[config.mk]
export PLATFORM = asap7
export DESIGN_NAME = acq_trigger_ctrl
export DESIGN_NICKNAME = d
export VERILOG_FILES = /design/src/rtl/acq_trigger_ctrl_pkg.sv /design/src/rtl/acq_trigger_ctrl_trig_detect.sv /design/src/rtl/acq_trigger_ctrl.sv
export SDC_FILE = /design/constraint.sdc
export NUM_CORES = 1
export LEC_CHECK = 0
export BUFFER_PORTS_ARGS = -buffer_cell BUFx4_ASAP7_75t_R
export CORE_UTILIZATION = 53
export CORNER = TC
export DETAILED_ROUTE_END_ITERATION = 8
export MAX_ROUTING_LAYER = M5
export PLACE_DENSITY = 0.79
export SYNTH_ARGS = -nofsm -noshare
export SYNTH_HDL_FRONTEND = slang
export SYNTH_SLANG_ARGS = --single-unit
[constraint.sdc]
# times in ps, capacitances in fF
create_clock -name clock -period 370 [get_ports clock]
set_input_delay 74 -clock clock [delete_from_list [all_inputs] [get_ports clock]]
set_output_delay 74 -clock clock [all_outputs]
set_load 1 [all_outputs]
[src/rtl/acq_trigger_ctrl_pkg.sv]
// Shared types for the acquisition sequencer: FSM state encoding and trigger-mode codes.
// Pure declarations, no logic.
package acq_trigger_ctrl_pkg;

  typedef enum logic [2:0] {
    S_IDLE = 3'd0,
    S_PRE  = 3'd1,
    S_WAIT = 3'd2,
    S_POST = 3'd3,
    S_DONE = 3'd4
  } acq_state_t;

  localparam logic [1:0] TRIG_MODE_AUTO   = 2'b00;
  localparam logic [1:0] TRIG_MODE_NORMAL = 2'b01;
  localparam logic [1:0] TRIG_MODE_SINGLE = 2'b10;

  function automatic logic is_capture(input acq_state_t s);
    return (s == S_PRE) || (s == S_WAIT) || (s == S_POST);
  endfunction

endpackage

[src/rtl/acq_trigger_ctrl_trig_detect.sv]
// Level/edge trigger detector: keeps the previous captured sample and flags a threshold crossing.
// Latency: hit is combinational on the strobe cycle; prev updates one clock later.
// Backpressure: none, driven purely by sample_en.
module acq_trigger_ctrl_trig_detect #(
  parameter int DATA_W = 12
) (
  input  logic              clock,
  input  logic              reset_n,
  input  logic              sample_en,
  input  logic              track,
  input  logic              eval,
  input  logic [DATA_W-1:0] data,
  input  logic [DATA_W-1:0] trig_level,
  input  logic              trig_edge,
  output logic              hit
);

  logic [DATA_W-1:0] prev;

  always_ff @(posedge clock or negedge reset_n) begin
    if (!reset_n) begin
      prev <= '0;
    end else if (sample_en && track) begin
      prev <= data;
    end
  end

  always_comb begin
    hit = 1'b0;
    if (sample_en && eval) begin
      if (trig_edge) hit = (prev >= trig_level) && (data < trig_level);
      else           hit = (prev <  trig_level) && (data >= trig_level);
    end
  end

endmodule

[src/rtl/acq_trigger_ctrl.sv]
// Acquisition sequencer: paces capture-RAM writes, holds a pre-trigger window, completes the frame, re-arms.
// Latency: one clock from sample strobe to RAM write; frame_ready pulses on DONE entry.
// Backpressure: none, the capture RAM accepts every write and sample_en paces all progress.
module acq_trigger_ctrl
  import acq_trigger_ctrl_pkg::*;
#(
  parameter int DATA_W       = 12,
  parameter int ADDR_W       = 10,
  parameter int DEPTH        = 640,
  parameter int PRETRIG      = 64,
  parameter int AUTO_SAMPLES = 4096,
  parameter int HOLDOFF      = 16
) (
  input  logic              clock,
  input  logic              reset_n,
  input  logic              sample_en,
  input  logic [DATA_W-1:0] data,
  input  logic [DATA_W-1:0] trig_level,
  input  logic              trig_edge,
  input  logic [1:0]        trig_mode,
  input  logic              rearm,
  input  logic              hold,
  output logic              wr_en,
  output logic [ADDR_W-1:0] wr_addr,
  output logic [DATA_W-1:0] wr_data,
  output logic [ADDR_W-1:0] frame_start,
  output logic              frame_ready,
  output logic              auto_trig,
  output logic              capturing,
  output logic [2:0]        state
);

  localparam int CNT_W = $clog2(DEPTH + HOLDOFF + 1);
  localparam int TO_W  = $clog2(AUTO_SAMPLES + 1);

  localparam logic [ADDR_W-1:0] PTR_LAST  = ADDR_W'(DEPTH - 1);
  localparam logic [ADDR_W-1:0] PRE_OFS   = ADDR_W'(PRETRIG);
  localparam logic [ADDR_W-1:0] WRAP_OFS  = ADDR_W'(DEPTH - PRETRIG);
  localparam logic [CNT_W-1:0]  PRE_END   = CNT_W'(PRETRIG - 1);
  localparam logic [CNT_W-1:0]  POST_END  = CNT_W'(DEPTH - PRETRIG - 1);
  localparam logic [CNT_W-1:0]  HOLD_END  = CNT_W'(HOLDOFF - 1);
  localparam logic [TO_W-1:0]   TO_LAST   = TO_W'(AUTO_SAMPLES - 1);

  acq_state_t        st;
  logic [ADDR_W-1:0] ptr;
  logic [CNT_W-1:0]  cnt;
  logic [TO_W-1:0]   tcnt;
  logic              rearm_pend;
  logic              hit;
  logic              force_trig;
  logic              mode_single;
  logic [ADDR_W-1:0] fstart;

  acq_trigger_ctrl_trig_detect #(.DATA_W(DATA_W)) u_trig (
    .clock      (clock),
    .reset_n    (reset_n),
    .sample_en  (sample_en),
    .track      (is_capture(st)),
    .eval       (st == S_WAIT),
    .data       (data),
    .trig_level (trig_level),
    .trig_edge  (trig_edge),
    .hit        (hit)
  );

  assign mode_single = (trig_mode == TRIG_MODE_SINGLE);
  // tcnt saturates, so switching into auto after a long normal wait fires on the next strobe
  assign force_trig  = (trig_mode == TRIG_MODE_AUTO) && (tcnt == TO_LAST);
  assign fstart      = (ptr >= PRE_OFS) ? (ptr - PRE_OFS) : (ptr + WRAP_OFS);
  assign capturing   = is_capture(st);
  assign state       = st;

  always_ff @(posedge clock or negedge reset_n) begin
    if (!reset_n) begin
      st          <= S_IDLE;
      ptr         <= '0;
      cnt         <= '0;
      tcnt        <= '0;
      rearm_pend  <= 1'b0;
      wr_en       <= 1'b0;
      wr_addr     <= '0;
      wr_data     <= '0;
      frame_start <= '0;
      frame_ready <= 1'b0;
      auto_trig   <= 1'b0;
    end else begin
      wr_en       <= 1'b0;
      frame_ready <= 1'b0;

      if (sample_en && is_capture(st)) begin
        wr_en   <= 1'b1;
        wr_addr <= ptr;
        wr_data <= data;
        ptr     <= (ptr == PTR_LAST) ? '0 : ptr + 1'b1;
      end

      case (st)
        S_IDLE: if (!hold) begin
          st  <= S_PRE;
          cnt <= '0;
        end
        S_PRE: if (sample_en) begin
          if (cnt == PRE_END) begin
            st   <= S_WAIT;
            cnt  <= '0;
            tcnt <= '0;
          end else begin
            cnt <= cnt + 1'b1;
          end
        end
        S_WAIT: if (sample_en) begin
          if (hit || force_trig) begin
            // the trigger sample is the first of the post-trigger run
            st          <= S_POST;
            cnt         <= CNT_W'(1);
            frame_start <= fstart;
            auto_trig   <= !hit;
          end else if (tcnt != TO_LAST) begin
            tcnt <= tcnt + 1'b1;
          end
        end
        S_POST: if (sample_en) begin
          if (cnt == POST_END) begin
            st          <= S_DONE;
            cnt         <= '0;
            frame_ready <= 1'b1;
            rearm_pend  <= 1'b0;
          end else begin
            cnt <= cnt + 1'b1;
          end
        end
        S_DONE: begin
          if (rearm && !hold) rearm_pend <= 1'b1;
          if (sample_en && !hold) begin
            if (mode_single) begin
              if (rearm || rearm_pend) begin
                st         <= S_PRE;
                cnt        <= '0;
                rearm_pend <= 1'b0;
              end
            end else if (cnt == HOLD_END) begin
              st         <= S_PRE;
              cnt        <= '0;
              rearm_pend <= 1'b0;
            end else begin
              cnt <= cnt + 1'b1;
            end
          end
        end
        default: st <= S_IDLE;
      endcase
    end
  end

endmodule

==> results of run 1 <==
## synth_stat cells
cell	count	area, sq um
INVx1	90	3.94
DFFASRHQNx1	72	27.3
AO21x1	58	5.07
OA21x2	37	3.78
NAND2x1	28	2.45
AND2x2	19	1.66
OR3x1	19	1.66
AND3x1	18	1.57
BUFx2	16	1.17
NOR2x1	14	1.22
OAI21x1	14	1.63
XNOR2x2	13	2.08
OR2x2	9	0.787
OR4x1	9	0.919
AND4x1	6	0.612
OA211x2	6	0.700
AO32x1	5	0.583
AND5x1	4	0.467
AO22x1	4	0.525
AOI21x1	4	0.467
OA22x2	4	0.583
OR5x1	4	0.467
XOR2x2	4	0.642
AO221x1	3	0.437
AO211x2	2	0.467
AO21x2	2	0.204
AO31x2	2	0.467
AOI211x1	2	0.350
MAJx2	2	0.262
NOR3x1	2	0.321
AO222x2	1	0.175
BUFx12f	1	0.262
BUFx3	1	0.0875
BUFx4f	1	0.117
BUFx6f	1	0.146
NAND3x1	1	0.160
NOR2x2	1	0.146
OA222x2	1	0.175
OA31x2	1	0.219
OAI22x1	1	0.146
TIEHIx1	1	0.0437
## what timing repair did
item,4_1_cts,5_1_grt
setup buffers,5,2
endpoints found under the setup margin,17,34
gates resized for setup,10,6
pin swaps,12,15
hold buffers,0,0
cloned,4,1
## through the flow
| step | hold slack (ps) | util (%) | setup slack (ps) |
|---|---|---|---|
| final | 34.7 | 69.7 | -13.5 |
| after global routing | 38.5 | 69.7 | -19.4 |
| after CTS | 42.6 | 69.3 | -10.5 |
| after detailed placement | 67.9 | 66.6 | -44.0 |
| after global placement | 66.6 | 66.6 | -42.4 |
| after floorplan | 52.8 | - | -16.2 |
## kinds of logic (layout without fill, tap and decap cells)
family          Yosys count  in the layout  synth area share (%)
compound gates          147            147                  24.8
xor+xnor                 17             17                  4.23
fa+ha+maj                 2              2                 0.407
buf+inv                 110            221                  8.86
flops                    72             72                  42.3
other cells               1             72                0.0678
simple gates            134            135                  19.3
## power by group
part	internal (W)	switching, W
Sequential	0.000312	0.0000732
Combinational	0.000358	0.000295
Clock	0.0000796	0.0000903
## worst min-delay path by stage
stage | slack [ps] | startpoint | endpoint
2_1_floorplan | 53 | reset_n | auto_trig
3_3_place_gp | 67 | tcnt[12] | tcnt[12]
3_5_place_dp | 68 | tcnt[12] | tcnt[12]
4_1_cts | 43 | reset_n | tcnt[2]
5_1_grt | 38 | reset_n | tcnt[2]
6_report | 35 | reset_n | tcnt[2]
## registers in the layout, indices dropped and copies added, names as in the netlist
register     cells
tcnt            13
u_trig.prev     12
cnt             10
frame_start     10
ptr             10
wr_addr         10
state            3
auto_trig        1
frame_ready      1
rearm_pend       1
wr_en            1
## worst max-delay path: cells and delay by family, from the launching register on
kind	cells	cell delay [ps]
flops	1	74
buf+inv	1	24
simple gates	5	161
compound gates	3	106
## layer usage
metal | up-vias | share of wire (%) | GRT usage (%)
M7 | - | 0 | -
M6 | 0 | 0 | -
M5 | 0 | 3.7 | 3.04
M4 | 50 | 8.5 | 2.99
M3 | 287 | 52 | 20.7
M2 | 2714 | 35 | 21.3
M1 | 1913 | - | -
## final cells by class
class	instances	area, sq um
Tap cell	80	2.33
Timing Repair Buffer	115	11.5
Clock buffer	12	1.47
Tie cell	72	3.15
Sequential cell	72	27.3
Inverter	90	3.94
Multi-Input combinational cell	301	32.1
Clock inverter	4	0.612
Fill cell	628	35.9
==> results.cfg, run 1 <==
[layout]
fin_area_sq_um = 82.5
area.growth.synth_to_final_pct = 27.9
final_layout_size_suffix_gt1_share_pct = 36.8
n_antenna_cell = 0
nets = 693
layout_common_cells = 90 x INVx1, 79 x BUFx4, 72 x DFFASRHQNx1, 72 x TIEHIx1, 58 x AO21x1
final_cell_count_no_fill = 746
final_common_cell = INVx1

[worst_setup_path]
slowest_stage = DFFASRHQNx1
timing.reg2reg.setup_slack_ps = -13
cp.arrival_ps = 431
criticalPathCategory = reg -> reg
crit_end = tcnt[5]
startpoint = u_trig.prev[3]
rr_worst_depth = 9
end_kind = register
reg2reg_to = tcnt[5]
r2r_start = u_trig.prev[3]
path_max_fanout = 5
worstPathCellList = AO222x2 -> OA222x2 -> OR5x1 -> AO21x1 -> AND5x2 -> OR3x2 -> BUFx6f -> OR5x1 -> NAND2x1
startpoint_type = register
crit_required_ps = 417
crit_top_cell = OR5x1
slowest_delay_ps = 74

[placed_design]
io_buffers = 70
dpl.cell_count = 718
globalplace.congestion = 0.577
place_hpwl_um = 961
dpl_cell_area_sq_um = 78.8

[floorplanning]
die-area_sq_um = 170
io_pins = 71
coreArea_sq_um = 118
die_y_um = 13.0
dieWidth_um = 13.0
start_util_pct = 54.5
row_count = 40

[detailed_routing]
m3RoutedLength_um = 693
wl_mm = 1.32
drcViolationCount = 0
wl_m4_um = 112
drt_iter0_markers = 153
wire_per_inst_um = 1.77
viasPerCell = 6.65
drtAntennaViolNets = 0
drt_first_pass_iters = 4
via_count = 4964
m2_length_um = 465

[synth]
synthesis.area_sq_um = 64.5
ys_ff_latch = 72
synth_warnings = 1
seq_area_frac_synth_pct = 42.3
synth_area_per_cell_sq_um = 0.133
synth_cell_type_count = 41
synth_cells = 483

[global_route]
grt_max_degree = 73
grt.overflow.total = 0
grt_pass1_wl_mm = 2.16
grt_usage_pct = 12.8
grt_pass1_vias = 4759

[timing]
worst-slew-pin-transition_ps = 186
fmax_ghz = 2.61
finalCritPeriodShare_pct = 104
slew_headroom_pct = 42.0
setup_ws_ps = -13.5
rsz0062_at_grt = true
slew_violations = 0
fin_crit_ps = 383
hold_viol = 0
setup_violations = 22
totalNegativeSetupSlack_ps = -155
fin_skew_ps = 4.16

[clock_tree]
clockRootBuffer = BUFx4
path_clk_slew_ps = 25
cts_inserted_buffers = 9
h-tree-depth = 3
cts.sinks = 72
clk_latency_ps = 65
cts_tree = built
clockBufferDepth = 2

[power]
p_leak_nw = 63.7
p_per_area_mw_per_mm2 = 14700
irDropWorstVdd_mv = 9.10
p_total_w = 0.00121

[hold_path]
min_path_type = in -> async

[outcome]
violations = setup timing
outcome = finished with violations

[run]
maxCapViolations = 0
Power figures use the tool's default switching activity.
==> run 2, diff against run 1 <==
--- a/config.mk
+++ b/config.mk
@@ -6,6 +6,7 @@
 export NUM_CORES = 1
 export LEC_CHECK = 0
 export BUFFER_PORTS_ARGS = -buffer_cell BUFx4_ASAP7_75t_R
+export CORE_ASPECT_RATIO = 0.7
 export CORE_UTILIZATION = 53
 export CORNER = TC
 export DETAILED_ROUTE_END_ITERATION = 8
==> run 2 against run 1 <==
The flow still finishes with violations (setup timing). Combinational power rose by 0.6%. Routed wire length decreased by 0.61%. Count of clock-buffer cells in the layout unchanged. Global-route usage shrank 0.49 points. Final area decreased by 0.41%. Critical endpoint is now tcnt[7]. Largest cell class unchanged.
==> results.cfg, run 2 (synthesized netlist as in run 1, its figures left out) <==
[worst_setup_path]
end_kind = register
crit_end = tcnt[7]
rr_worst_depth = 10
crit_required_ps = 428
cp.arrival_ps = 439
path_max_fanout = 8
reg2reg_to = tcnt[7]
startpoint = u_trig.prev[3]
timing.reg2reg.setup_slack_ps = -11
r2r_start = u_trig.prev[3]
criticalPathCategory = reg -> reg
startpoint_type = register

[clock_tree]
clk_latency_ps = 63
postCtsHoldBufs = 0
clockRootBuffer = BUFx4
cts_inserted_buffers = 9
cts_tree = built
clockBufferDepth = 2
h-tree-depth = 3
path_clk_slew_ps = 23
cts.sinks = 72

[timing]
fin_crit_ps = 381
worst-slew-pin-transition_ps = 189
setup_ws_ps = -11.1
fmax_ghz = 2.62
slew_headroom_pct = 40.8
setup_violations = 17
totalNegativeSetupSlack_ps = -81.2
slew_violations = 0
fin_skew_ps = 4.03
rsz0062_at_grt = true
hold_viol = 0
finalCritPeriodShare_pct = 103

[layout]
final_layout_size_suffix_gt1_share_pct = 36.8
n_antenna_cell = 0
largest-register = tcnt
layout_common_cells = 90 x INVx1, 79 x BUFx4, 72 x DFFASRHQNx1, 72 x TIEHIx1, 58 x AO21x1
utilization_pct = 70.2
area.growth.synth_to_final_pct = 27.4
nets = 699
largest_reg_flops = 13
reg_top3 = tcnt: 13 flops, u_trig.prev: 12 flops
final_common_cell = INVx1

[floorplanning]
start_util_pct = 55.1
coreArea_sq_um = 117
row_count = 33
die-area_sq_um = 170
die_y_um = 11.2
dieWidth_um = 15.2
io_pins = 71

[global_route]
grt_pass1_wl_mm = 2.13
grt.overflow.total = 0
grt_max_degree = 73
grt_pass1_vias = 4768
grt_usage_pct = 12.3

[detailed_routing]
wire_per_inst_um = 1.78
drt_iter0_markers = 203
drt_first_pass_iters = 4
drtAntennaViolNets = 0
via_count = 5027
drcViolationCount = 0
wl_mm = 1.31
viasPerCell = 6.82

[power]
p_clk_share_pct = 13.6
pwr-share-seq_pct = 31.8
p_sw_share_pct = 37.5
irDropWorstVdd_mv = 3.92
p_per_area_mw_per_mm2 = 14700
p_int_w = 0.000753
power_switching_w = 0.000452
p_leak_nw = 64.3
combPwrFrac_pct = 54.6

[placed_design]
io_buffers = 70
place_hpwl_um = 975
globalplace.congestion = 0.634

[run]
maxCapViolations = 0

[outcome]
outcome = finished with violations
violations = setup timing

[hold_path]
min_path_type = in -> async
-- run 2: repair_timing --
item | 4_1_cts | 5_1_grt
pin swaps | 3 | 13
endpoints found under the setup margin | 23 | 33
cloned | 0 | 3
setup buffers | 2 | 6
resized for setup | 0 | 10
-- run 2: area by class of cell --
cell class | instances | area [sq um]
Fill cell | 612 | 34.8
Multi-Input combinational cell | 300 | 31.9
Tie cell | 72 | 3.15
Clock buffer | 12 | 1.50
Clock inverter | 3 | 0.277
Tap cell | 66 | 1.92
Sequential cell | 72 | 27.3
Timing Repair Buffer | 122 | 12.2
Inverter | 90 | 3.94
-- run 2: routing by layer --
| layer | up-vias | global-route usage, % | wire (um) |
|---|---|---|---|
| M7 | - | - | 0 |
| M6 | 0 | - | 0 |
| M3 | 346 | 18.5 | 628 |
| M2 | 2707 | 22.0 | 485 |
| M4 | 51 | 3.23 | 152 |
| M5 | 0 | 2.71 | 47 |
| M1 | 1923 | - | - |
-- run 2: critical path, stage by stage, from the launching register on --
cell and delay [ps]:
DFFASRHQNx1 71, AO222x2 47, OA222x2 31, OR5x1 37
AO21x1 29, AND5x2 28, OR3x1 36, BUFx6f 25
BUFx6f 19, AO21x1 20, AO32x1 29
-- run 2: worst min path at each step --
stage | start | end | slack [ps]
after floorplan | reset_n | auto_trig | 53
after global placement | tcnt[12] | tcnt[12] | 67
after detailed placement | tcnt[12] | tcnt[12] | 67
after CTS | reset_n | u_trig.prev[2] | 41
after global routing | reset_n | u_trig.prev[2] | 37
final | reset_n | u_trig.prev[2] | 32
-- run 2: power by group through the flow --
stage / sequential [W] / combinational [W] / clock (W)
floorplan: 0.000375 / 0.000467 / 0
global placement: 0.000387 / 0.000632 / 0
detailed placement: 0.000388 / 0.000639 / 0
CTS: 0.000382 / 0.000644 / 0.000165
global route: 0.000389 / 0.000687 / 0.000172
finish: 0.000383 / 0.000658 / 0.000164
-- run 2: stage by stage --
step | area [sq um] | worst slack (ps) | total power [W] | hold WS, ps | instances
final | 82.1 | -11.1 | 0.00120 | 32.4 | 737
after global routing | 82.1 | -14.2 | 0.00125 | 36.7 | 737
after CTS | 81.0 | -14.1 | 0.00119 | 40.6 | 728
after detailed placement | 79.0 | -41.0 | 0.00103 | 67.1 | 711
after global placement | 79.0 | -38.6 | 0.00102 | 66.8 | 711
after floorplan | 67.9 | -16.2 | 0.000842 | 52.8 | 554
==> run 3, diff against run 2 <==
--- a/config.mk
+++ b/config.mk
@@ -12,6 +12,7 @@
 export DETAILED_ROUTE_END_ITERATION = 8
 export MAX_ROUTING_LAYER = M5
 export PLACE_DENSITY = 0.79
+export RECOVER_POWER = 100
 export SYNTH_ARGS = -nofsm -noshare
 export SYNTH_HDL_FRONTEND = slang
 export SYNTH_SLANG_ARGS = --single-unit
==> run 3 against run 2 <==
The run ends with slew limit, setup timing unresolved. Hold slack gained 15 ps. Clock power is essentially flat. Clock skew is essentially flat. Non-clock buffer count is the same. Critical path type unchanged. Utilization shrank 0.10 points. Via count grew 0.48%. Power shrank 0.28%. First-iteration DRC count shrank 1.5%. Maximum frequency is essentially flat. Sequential share of layout area is essentially flat. Final area shrank 0.14%.
==> results.cfg, run 3 (synthesized netlist as in run 1, its figures left out) <==
[outcome]
outcome = finished with violations
violations = slew limit, setup timing

[clock_tree]
clockRootBuffer = BUFx4
cts_tree = built
clk_latency_ps = 63
path_clk_slew_ps = 23
cts.sinks = 72
cts_inserted_buffers = 9
h-tree-depth = 3
clockBufferDepth = 2

[layout]
final_common_cell = INVx1
final_layout_size_suffix_gt1_share_pct = 36.8
layout_common_cells = 90 x INVx1, 78 x BUFx4, 72 x DFFASRHQNx1, 72 x TIEHIx1, 58 x AO21x1
fin_area_sq_um = 82.0
nets = 699
reg_top3 = tcnt: 13 flops, u_trig.prev: 12 flops
utilization_pct = 70.1
largest-register = tcnt
largest_reg_flops = 13
area.growth.synth_to_final_pct = 27.2
nFillCells = 615
n_antenna_cell = 0

[worst_setup_path]
path_max_fanout = 8
end_kind = register
path_buf_inv = 2
slowest_stage = DFFASRHQNx1
cp_top_family = compound AO/OA/AOI/OAI gates
startpoint_type = register
slowest_delay_ps = 71
worstPathCellList = AO222x2 -> OA222x2 -> OR5x1 -> AO21x1 -> AND5x2 -> OR3x1 -> BUFx6f -> BUFx6f -> AO21x1 -> AO32x1
cp.arrival_ps = 438
crit_required_ps = 428
criticalPathCategory = reg -> reg

[detailed_routing]
wire_per_inst_um = 1.79
drt_iter0_markers = 200
drtAntennaViolNets = 0
wl_mm = 1.32
drcViolationCount = 0
drt_first_pass_iters = 4
viasPerCell = 6.85
via_count = 5051

[global_route]
grt.overflow.total = 0
grt_max_degree = 73
grt_pass1_wl_mm = 2.13
grt_usage_pct = 12.3
grt_pass1_vias = 4768

[placed_design]
globalplace.congestion = 0.634
pre_cts_slack_ps = -41.0
io_buffers = 70
place_hpwl_um = 975
dpl_cell_area_sq_um = 79.0

[hold_path]
min_path_type = in -> reg

[floorplanning]
io_pins = 71
die_y_um = 11.2
row_count = 33
coreArea_sq_um = 117
start_util_pct = 55.1
dieWidth_um = 15.2
die-area_sq_um = 170

[timing]
fin_crit_ps = 381
fin_skew_ps = 3.99
rsz0062_at_grt = true
setup_violations = 18
slew_headroom_pct = -2.10
setup_ws_ps = -10.8
finalCritPeriodShare_pct = 103
slew_violations = 49
fmax_ghz = 2.63
hold_viol = 0
worst-slew-pin-transition_ps = 327
totalNegativeSetupSlack_ps = -77.1

[power]
p_per_area_mw_per_mm2 = 14600
p_leak_nw = 64.0
irDropWorstVdd_mv = 3.91

[run]
maxCapViolations = 0
[run 3: power breakdown]
part	internal, W	switching (W)
Combinational	0.000357	0.000297
Clock	0.0000797	0.0000839
Sequential	0.000312	0.0000707
[run 3: layout make-up]
cell class                      instances  area [sq um]  share of cell area, %
Multi-Input combinational cell        300          31.9                   38.9
Sequential cell                        72          27.3                   33.3
Timing Repair Buffer                  122          12.0                   14.7
Inverter                               90          3.94                   4.80
Tie cell                               72          3.15                   3.84
Tap cell                               66          1.92                   2.35
Clock buffer                           12          1.50                   1.83
Clock inverter                          3         0.277                  0.338
[run 3: metal layers]
layer | GRT usage, % | part of all wire [%] | wire length, um | up-vias
M1 | - | - | - | 1923
M2 | 22.0 | 37 | 486 | 2724
M3 | 18.5 | 48 | 630 | 355
M4 | 3.23 | 12 | 153 | 49
M5 | 2.71 | 3.5 | 46 | 0
M6 | - | 0 | 0 | 0
M7 | - | 0 | 0 | -
[run 3: path summary, 6_finish.rpt]
kind	start	endpoint	slack, ps	cells after the start
setup / recovery	u_trig.prev[3]	tcnt[7]	-11	10
hold / removal	sample_en	frame_ready	48	2
setup reg to reg	u_trig.prev[3]	tcnt[7]	-11	10
hold reg to reg	tcnt[12]	tcnt[12]	67	2
max in group asynchronous	reset_n	tcnt[4]	233	1
min in group asynchronous	reset_n	u_trig.prev[2]	70	1
[run 3: worst reg2reg max path, stage delays in order (launching register included)]
cell and delay, ps:
DFFASRHQNx1 71, AO222x2 47, OA222x2 31, OR5x1 37, AO21x1 29, AND5x2 28
OR3x1 36, BUFx6f 26, BUFx6f 21, AO21x1 21, AO32x1 29
[run 3: what timing repair did]
action | CTS | global route
setup endpoints to repair | 23 | 33
pin swaps | 3 | 13
setup buffers | 2 | 6
cloned | 0 | 3
resized for setup | 0 | 10
hold buffers | 0 | 0
[run 3: stage by stage]
| stage | power (W) | hold WS (ps) | cells |
|---|---|---|---|
| final | 0.00120 | 47.5 | 737 |
| after global routing | 0.00124 | 46.0 | 737 |
| after CTS | 0.00119 | 40.6 | 728 |
| after detailed placement | 0.00103 | 67.1 | 711 |
| after global placement | 0.00102 | 66.8 | 711 |
| after floorplan | 0.000842 | 52.8 | 554 |
